[config.mk]
export PLATFORM = ihp-sg13g2
export DESIGN_NAME = lc_ctrl_trans_seq
export DESIGN_NICKNAME = d
export VERILOG_FILES = /design/src/rtl/lc_ctrl_trans_seq.sv
export SDC_FILE = /design/constraint.sdc
export NUM_CORES = 1
export LEC_CHECK = 0
export BUFFER_PORTS_ARGS = -buffer_cell sg13g2_buf_2
export CAP_MARGIN = 30
export CORE_UTILIZATION = 40
export DETAILED_ROUTE_END_ITERATION = 7
export GPL_TIMING_DRIVEN = 0
export SLEW_MARGIN = 20
export SYNTH_ARGS = -nofsm -noshare
export SYNTH_HDL_FRONTEND = slang
export SYNTH_SLANG_ARGS = --single-unit
[constraint.sdc]
create_clock -name clk_i -period 1.7 [get_ports clk_i]
set_input_delay 0.255 -clock clk_i [delete_from_list [all_inputs] [get_ports clk_i]]
set_output_delay 0.255 -clock clk_i [all_outputs]
set_load 0.005 [all_outputs]
[src/rtl/lc_ctrl_trans_seq.sv]
// lc_ctrl_trans_seq: sequential life cycle transition checker.
// A request captures the redundant current/target state replicas and the
// transition count. Each replica is then checked against AllowedMatrix, one
// per cycle. The result is returned with a one-cycle acknowledge.
// Optional feature macro: LC_CTRL_VOLATILE_RAW_UNLOCK_EN. When it is defined,
// a volatile RAW -> TEST_UNLOCKED0 unlock is supported.
//
// state    | meaning
// ---------+----------------------------------------------------------
// ST_IDLE  | waiting for req_i; results from the last request are held
// ST_CHECK | evaluating replica rep_q, one replica per cycle
// ST_DONE  | results valid, ack_o pulses
// ST_ERROR | illegal FSM encoding seen; terminal until reset
module lc_ctrl_trans_seq #(
  parameter int NumStates = 21,
  parameter int NumRep = 2,
  parameter int MaxCnt = 24,
  parameter logic [NumStates*NumStates-1:0] AllowedMatrix = '0,
  parameter logic [NumStates-1:0] LockedMask = '0,
  parameter int RawIdx = 0,
  parameter int TestUnlocked0Idx = 1,
  parameter int ScrapIdx = NumStates - 1,
  localparam int StW = $clog2(NumStates),
  localparam int CntW = $clog2(MaxCnt + 1)
) (
  input  logic                  clk_i,
  input  logic                  rst_ni,
  input  logic                  req_i,
  input  logic [NumRep*StW-1:0] cur_state_i,
  input  logic [NumRep*StW-1:0] tgt_state_i,
  input  logic [CntW-1:0]       cnt_i,
  input  logic                  tokens_valid_i,
  input  logic                  volatile_unlock_i,
  output logic                  busy_o,
  output logic                  ack_o,
  output logic [StW-1:0]        next_state_o,
  output logic [CntW-1:0]       next_cnt_o,
  output logic                  err_invalid_o,
  output logic                  err_oflw_o,
  output logic                  err_fsm_o
);

  localparam int RepW = (NumRep > 1) ? $clog2(NumRep) : 1;
  localparam int MatIdxW = (NumStates > 1) ? $clog2(NumStates * NumStates) : 1;

  // Every pair of codes differs in at least three bits. A single upset
  // therefore can never turn one legal state into another.
  typedef enum logic [4:0] {
    ST_IDLE  = 5'b00011,
    ST_CHECK = 5'b01100,
    ST_DONE  = 5'b10101,
    ST_ERROR = 5'b11010
  } state_e;

  // The state register is kept as raw bits so that illegal codes can be
  // represented and then decoded as errors.
  logic [4:0] state_q;
  state_e     state_d;

  logic capture, step, finish;
  logic busy, ack, fsm_err;

  logic [NumRep*StW-1:0] cur_q, tgt_q;
  logic [CntW-1:0]       cnt_q;
  logic                  tokens_q;
  logic [RepW-1:0]       rep_q;
  logic                  inv_acc_q;
  logic                  err_invalid_q, err_oflw_q;
  logic [StW-1:0]        next_state_q;
  logic [CntW-1:0]       next_cnt_q;

  logic [StW-1:0]     cur_r, tgt_r, cur0, tgt0;
  logic               cur_r_ok, tgt_r_ok, tgt0_ok;
  logic [MatIdxW-1:0] mat_idx;
  logic               allowed;
  logic               vol, vol_rep_bad;
  logic               rep_bad, locked_bad, tgt_scrap;
  logic               invalid, oflw, any_err;
  logic [StW-1:0]     res_state;
  logic [CntW-1:0]    res_cnt;

  // State register
  always_ff @(posedge clk_i or negedge rst_ni) begin
    if (!rst_ni) state_q <= ST_IDLE;
    else         state_q <= state_d;
  end

  // Next-state logic and FSM-derived controls/outputs
  always_comb begin
    state_d = ST_ERROR;
    capture = 1'b0;
    step    = 1'b0;
    finish  = 1'b0;
    busy    = 1'b1;
    ack     = 1'b0;
    fsm_err = 1'b1;
    case (state_q)
      ST_IDLE: begin
        busy    = 1'b0;
        fsm_err = 1'b0;
        state_d = ST_IDLE;
        if (req_i) begin
          capture = 1'b1;
          state_d = ST_CHECK;
        end
      end
      ST_CHECK: begin
        fsm_err = 1'b0;
        step    = 1'b1;
        state_d = ST_CHECK;
        if (rep_q == RepW'(NumRep - 1)) begin
          finish  = 1'b1;
          state_d = ST_DONE;
        end
      end
      ST_DONE: begin
        fsm_err = 1'b0;
        ack     = 1'b1;
        state_d = ST_IDLE;
      end
      default: state_d = ST_ERROR;
    endcase
  end

  assign cur0     = cur_q[StW-1:0];
  assign tgt0     = tgt_q[StW-1:0];
  assign cur_r    = cur_q[rep_q*StW +: StW];
  assign tgt_r    = tgt_q[rep_q*StW +: StW];
  assign cur_r_ok = {1'b0, cur_r} < (StW+1)'(NumStates);
  assign tgt_r_ok = {1'b0, tgt_r} < (StW+1)'(NumStates);
  assign tgt0_ok  = {1'b0, tgt0} < (StW+1)'(NumStates);
  assign mat_idx  = MatIdxW'(cur_r) * MatIdxW'(NumStates) + MatIdxW'(tgt_r);
  // Out-of-range indices never reach the matrix lookup.
  assign allowed  = cur_r_ok && tgt_r_ok && AllowedMatrix[mat_idx];

`ifdef LC_CTRL_VOLATILE_RAW_UNLOCK_EN
  logic vol_q;

  // The volatile unlock request is taken at capture, like every other input.
  always_ff @(posedge clk_i or negedge rst_ni) begin
    if (!rst_ni)      vol_q <= 1'b0;
    else if (capture) vol_q <= volatile_unlock_i;
  end

  assign vol = vol_q;
  // Under volatile unlock, RAW -> TEST_UNLOCKED0 is the only accepted pair.
  assign vol_rep_bad = vol_q && ((cur_r != StW'(RawIdx)) ||
                                 (tgt_r != StW'(TestUnlocked0Idx)));
`else
  logic unused_vol;
  localparam int unused_idx = RawIdx + TestUnlocked0Idx;

  assign unused_vol  = volatile_unlock_i;
  assign vol         = 1'b0;
  assign vol_rep_bad = 1'b0;
`endif

  // Per-replica verdict and the final result. The final result is used on the
  // last Check cycle.
  always_comb begin
    rep_bad    = !cur_r_ok || !tgt_r_ok || (cur_r != cur0) || (tgt_r != tgt0) ||
                 !allowed || vol_rep_bad;
    locked_bad = tgt0_ok && LockedMask[tgt0] && !tokens_q;
    tgt_scrap  = (tgt0 == StW'(ScrapIdx));
    invalid    = inv_acc_q || rep_bad || locked_bad;
    oflw       = !vol && !tgt_scrap && (cnt_q >= CntW'(MaxCnt));
    any_err    = invalid || oflw;
    res_state  = any_err ? cur0 : tgt0;
    res_cnt    = cnt_q;
    if (!any_err && !vol) begin
      res_cnt = tgt_scrap ? CntW'(MaxCnt) : cnt_q + CntW'(1);
    end
  end

  // Capture registers, replica walk and result registers
  always_ff @(posedge clk_i or negedge rst_ni) begin
    if (!rst_ni) begin
      cur_q         <= '0;
      tgt_q         <= '0;
      cnt_q         <= '0;
      tokens_q      <= 1'b0;
      rep_q         <= '0;
      inv_acc_q     <= 1'b0;
      err_invalid_q <= 1'b0;
      err_oflw_q    <= 1'b0;
      next_state_q  <= '0;
      next_cnt_q    <= '0;
    end else if (capture) begin
      cur_q         <= cur_state_i;
      tgt_q         <= tgt_state_i;
      cnt_q         <= cnt_i;
      tokens_q      <= tokens_valid_i;
      rep_q         <= '0;
      inv_acc_q     <= 1'b0;
      err_invalid_q <= 1'b0;
      err_oflw_q    <= 1'b0;
    end else if (step) begin
      inv_acc_q <= inv_acc_q | rep_bad;
      if (finish) begin
        err_invalid_q <= invalid;
        err_oflw_q    <= oflw;
        next_state_q  <= res_state;
        next_cnt_q    <= res_cnt;
      end else begin
        rep_q <= rep_q + RepW'(1);
      end
    end
  end

  // In the error condition the outputs are forced to the scrap result.
  assign busy_o        = busy;
  assign ack_o         = ack;
  assign err_fsm_o     = fsm_err;
  assign err_invalid_o = fsm_err | err_invalid_q;
  assign err_oflw_o    = fsm_err ? 1'b0 : err_oflw_q;
  assign next_state_o  = fsm_err ? StW'(ScrapIdx) : next_state_q;
  assign next_cnt_o    = fsm_err ? CntW'(MaxCnt) : next_cnt_q;

endmodule

=== Word-level counts from Yosys, hierarchy flattened ===
Memory sizes are Yosys's and may differ from the RTL's.
Index checks and enable logic that the tools add are counted.

* Input bits: 30
* Memories: 2
* Memory bits (read-only): 544
* Logic and storage cells: 89
* Flip-flop bits (word level): 45
* Latch bits: 0
* RAM bits: 0
* Output and inout port bits: 15

{| class="wikitable"
|+ Memories
! name !! words !! width !! rd ports !! clocked after Yosys merged registers in !! wr ports !! line !! text
|-
| (no name shown) || 512 || 1 || 1 || 0 || 0 || 134 || <nowiki>assign allowed = cur_r_ok && tgt_r_ok && AllowedMatrix[mat_idx];</nowiki>
|-
| (no name shown) || 32 || 1 || 1 || 0 || 0 || 163 || <nowiki>locked_bad = tgt0_ok && LockedMask[tgt0] && !tokens_q;</nowiki>
|}

* Reductions and logical operators: 23
* $lt $le $gt $ge: 6
* Equal/unequal tests: 7
* $add $sub $neg: 3
* Multipliers: 2
* Bitwise operators: 3
* Shifts and indexed selects: 2
* Multiplexer cells: 30
* Divide/modulo/power cells: 0

{| class="wikitable"
|+ Operators with widths
! kind !! count
|-
| 2-to-1 mux 5 bit || 6
|-
| 2-to-1 mux 1 bit || 22
|-
| variable part select 10 x 5 -> 5 bit || 2
|-
| less-than comparator 5 bit (second input constant) || 3
|-
| case mux 5 bit (3 select lines) || 1
|-
| == test 5 bit (second input constant) || 2
|-
| less-than comparator 9 x 10 -> 1 bit (second input constant) || 1
|-
| != test 5 bit || 2
|-
| adder 9 x 5 -> 9 bit || 1
|-
| multiplier 5 x 5 -> 9 bit (second input constant) || 1
|-
| logical OR 1 bit || 7
|-
| less-than comparator 5 x 6 -> 1 bit (second input constant) || 1
|-
| adder 5 x 1 -> 5 bit (second input constant) || 1
|-
| == test 5 x 2 -> 1 bit (second input constant) || 1
|-
| == test 5 x 4 -> 1 bit (second input constant) || 1
|-
| greater-or-equal comparator 5 bit (second input constant) || 1
|-
| logical AND 1 bit || 5
|-
| zero test 1 bit || 5
|-
| multiplier 1 x 3 -> 4 bit (second input constant) || 1
|-
| 2-to-1 mux 4 bit || 1
|-
| AND reduction 2 bit || 2
|-
| nonzero test 2 bit || 2
|-
| AND reduction 3 bit || 1
|-
| OR reduction 3 bit || 1
|-
| 4 further kinds || 5
|}

=== Depth between registers and ports, before layout ===
* Depth in word-level cells: 14
* Gate-level depth with buffers: 6
* Depth with buffers taken out: 4

=== Worst setup path before layout ===
Ideal clock, no wire load.

* Kind: flip-flop to output port
* Start point: register state_q[3]
* End point: output port next_cnt_o[3]
* Data required time: 1.445 ns
* Slack: 0.644 ns
* Arrival time: 0.801 ns
* Buffers on the path: 1
* Cell stages (with the launch flop): 6
* Cell sequence: dfrbpq_1 -> or2_1 -> nor4_2 -> a21oi_2 -> buf_2 -> or2_1

* Word-level cells in the longest chain between the ends: 3
* Elaborated cells between the ends (all ways): 5
* Those cells by class: eq/ne (3); mux (1); reduce/logical (1)

{| class="wikitable"
|+ Ends and longest elaborated chain
! what !! line !! text
|-
| from (decl) || 57 || <nowiki>logic [4:0] state_q;</nowiki>
|-
| from (signal assigned) || 85 || <nowiki>else state_q <= state_d;</nowiki>
|-
| == test 5 x 4 -> 1 bit (tied with other cells) || 97 || <nowiki>case (state_q)</nowiki>
|-
| OR reduction 3 bit (no line) (*) || n/a ||
|-
| 2-to-1 mux 5 bit (*) || 217 || <nowiki>assign next_cnt_o = fsm_err ? CntW'(MaxCnt) : next_cnt_q;</nowiki>
|-
| to (decl) || 37 || <nowiki>output logic [CntW-1:0] next_cnt_o,</nowiki>
|}

Every way passes the cells marked *; elsewhere a longest branch is shown, timed or not.

=== Worst setup path after layout ===
Ends and elaborated chain as after synthesis.

==> qor.txt <==
result of the run -> complete, no violations
first-pass GRT wire length -> 6480 um
max-fanout violation count -> 0
number of buffer and inverter stages on the critical path -> 3
CTS H-Tree Depth -> 3
number of clock sinks seen by CTS -> 33
synth unique cells -> 23
Remaining Overflow, GRT -> 0
worst clock skew -> 0.00342 ns
RSZ-0062 raised after global routing -> no
Top-Level Pins -> 45
period utilisation layout -> 89.7%
area grow syn2layout -> 20.9%
TritonCTS clock tree -> built
launch instance of the worst register-to-register path -> state_q[3]$_DFF_PN0_
Synth Instances -> 103
measured slew at the worst slew-check pin -> 0.235 ns
Tapcell Cnt -> 0
commonest non-fill, non-tap cell in the layout -> sg13g2_buf_2
power per cell area -> 462 nW/um^2
Max VDD drop -> 2.72 mV
nets -> 187
overall power consumption -> 1.44 mW
path depth of the worst reg2reg path -> 8
worst hold path startpoint -> tgt_state_i[0]
largest net degree at the start of global routing -> 9
total iterations of the first detailed-routing run -> 4
final hold violation count -> 0
average routed wire per standard cell -> 25.8 um
number of nets still failing antenna checks after routing -> 0
cell type with the largest total area after synthesis -> sg13g2_dfrbpq_1
final critical delay including setup and external delays -> 1.52 ns
slack of the worst reg-to-reg path -> 0.24 ns
Critical Path Sink Type -> output pin
final critical-path setup slack -> 0.176 ns
delay of the slowest cell on the worst path -> 0.21 ns
Place WS -> 0.319 ns
Die Area -> 13300 sq um
Resize count post-CTS -> 0
count of endpoints failing setup in the final report -> 0
Largest delay share family, worst path -> simple AND/OR/NAND/NOR gates
Port Buffers -> 32
number of synthesis warnings -> 1
root cell of the clock tree -> sg13g2_buf_4
maximum achievable frequency -> 0.656 GHz
hpwl dp -> 3270 um
total routing resource utilization after global routing -> 4.60%
critical path's slowest cell -> sg13g2_dfrbpq_1
mean instance size in the synthesized netlist -> 25.1 sq um
synthesized cell area -> 2580 sq um
clock transition time at the flip-flop clock pins of the worst setup and hold paths -> 0.04 ns
fill count -> 339
summed negative setup slack over all endpoints -> 0 ns
RD Place Congestion -> 0.495
Startpoint Class -> flip-flop
iteration-0 DRC count of the detailed router -> 27
clock latency on the worst-skew pair -> 0.21 ns
cts bufs inserted -> 9
starting density of the core -> 42.9%
arrival time reported for the critical path endpoint -> 1.27 ns
synthesized flop and latch total -> 33
MaxCap Viol Count -> 0
cells along the critical path -> or2_1, nor4_2, a21oi_2, buf_2, buf_1, or2_1, buf_2
row cnt -> 20
area share of the leading cell type in the synthesized netlist -> 62.6%
number of antenna violations at the first check in global routing -> 0
cells taking the most area after synthesis -> sg13g2_dfrbpq_1 63%, sg13g2_mux2_1 13%, sg13g2_mux2_2 5.4%, sg13g2_nor2b_1 3.2%, sg13g2_or2_1 2.5%
drt via density -> 5.40
sequential-to-total area share from yosys stat -> 62.6%
buffers from clock root to sink, at most -> 2
vertical extent of the die -> 115 um
worst endpoint required time -> 1.44 ns
count of inserted antenna diode cells -> 0
r2r endpoint -> tgt_q[3]$_DFFE_PN0P_
Setup CP Type -> flip-flop to output pin
Max Fanout on Critical Path -> 8
number of global-route vias before repair -> 989
hold endpoint -> tgt_q[0]$_DFFE_PN0P_
Hold/Removal Path Class -> primary input to flip-flop
Core ar. -> 6020 sq um
DRC errors left -> 0
Synthesized Nets -> 133
total via count after detailed routing -> 874
final number of max-transition violations -> 0
share of post-route cells with drive strength above 1 -> 36.4%
final WL -> 4180 um
Leak -> 198 nW
Hold Path Cell Cnt -> 2
DIE WIDTH -> 115 um
leading cell types in the layout, fill and taps excluded -> 34 x sg13g2_buf_2, 33 x sg13g2_dfrbpq_1, 19 x sg13g2_mux2_1, 11 x sg13g2_buf_1, 10 x sg13g2_buf_4
worst slew slack as a fraction of its limit -> 90.6%
## where the power goes
| group | switching, mW | internal [mW] |
|---|---|---|
| clock network | 0.184 | 0.206 |
| logic | 0.0136 | 0.0118 |
| registers | 0 | 1.03 |
| total | 0.198 | 1.24 |
## through the flow
step / instances / hold slack (ns) / cell area [sq um] / util [%]
2_1_floorplan: 103 / 0.274 / 2580 / -
3_3_place_gp: 135 / 0.286 / 2870 / 47.7
3_5_place_dp: 144 / 0.290 / 2940 / 48.8
4_1_cts: 160 / 0.218 / 3110 / 51.6
5_1_grt: 162 / 0.210 / 3120 / 51.8
6_report: 162 / 0.229 / 3120 / 51.8
## routing by layer
metal | global-route usage, % | wire length [um]
Metal2 | 11.0 | 2250
Metal3 | 7.75 | 1930
Metal4 | 0 | 2
Metal5 | 0 | 0
## cells in the mapped netlist
cell type         n
sg13g2_nor4_2     1
sg13g2_dfrbpq_1  33
sg13g2_nand2_2    1
sg13g2_nor2b_1    9
sg13g2_nand4_1    1
sg13g2_and4_2     1
sg13g2_nand2_1    3
sg13g2_nand3_1    1
sg13g2_mux2_1    19
sg13g2_or4_1      1
sg13g2_and2_1     2
sg13g2_buf_4      1
sg13g2_buf_8      1
sg13g2_buf_2      2
sg13g2_nor2_1     4
sg13g2_or2_1      7
sg13g2_inv_1      2
sg13g2_buf_16     1
sg13g2_or3_2      2
sg13g2_a21oi_2    1
sg13g2_a21oi_1    2
sg13g2_mux2_2     7
sg13g2_nand2b_1   1
## area by class of cell
class                   count  area, sq um  area share, %
flip-flops and latches     33         1620           51.8
multi-input cells          63          853           27.3
repair buffers             43          370           11.9
clock buffers               9          131           4.19
plain buffers               5          102           3.26
clock inverters             7         38.1           1.22
inverters                   2         10.9          0.349
## logic make-up (layout without fill, tap and decap cells)
family                 count (synthesis)  after routing  share of synthesized area, %
buffers and inverters                  7             66                          4.36
and+or+nand+nor                       34             34                          13.0
DFF                                   33             33                          62.6
AOI/OAI and AO/OA                      3              3                          1.26
muxes                                 26             26                          18.8
## state kept, by name, indices dropped and copies added, names as in the netlist
name,count
next_cnt_q,5
state_q,5
cur_q,5
rep_q,1
next_state_q,5
err_oflw_q,1
cnt_q,5
tgt_q,5
err_invalid_q,1
## what timing repair did
action | in CTS | in global routing
endpoints found under the setup margin | 0 | 8
setup buffers | 0 | 2
hold buffers | 0 | 0
## worst max path at each step
stage | from | to | slack, ns | cells after the start
2_1_floorplan | state_q[3]$_DFF_PN0_ | next_cnt_o[3] | 0.64 | 5
3_3_place_gp | state_q[3]$_DFF_PN0_ | next_cnt_o[3] | 0.44 | 6
3_5_place_dp | state_q[3]$_DFF_PN0_ | next_cnt_o[3] | 0.32 | 7
4_1_cts | state_q[3]$_DFF_PN0_ | next_cnt_o[3] | 0.08 | 7
5_1_grt | state_q[3]$_DFF_PN0_ | next_state_o[2] | 0.06 | 7
6_report | state_q[3]$_DFF_PN0_ | next_cnt_o[3] | 0.18 | 7
Power figures use the tool's default switching activity.
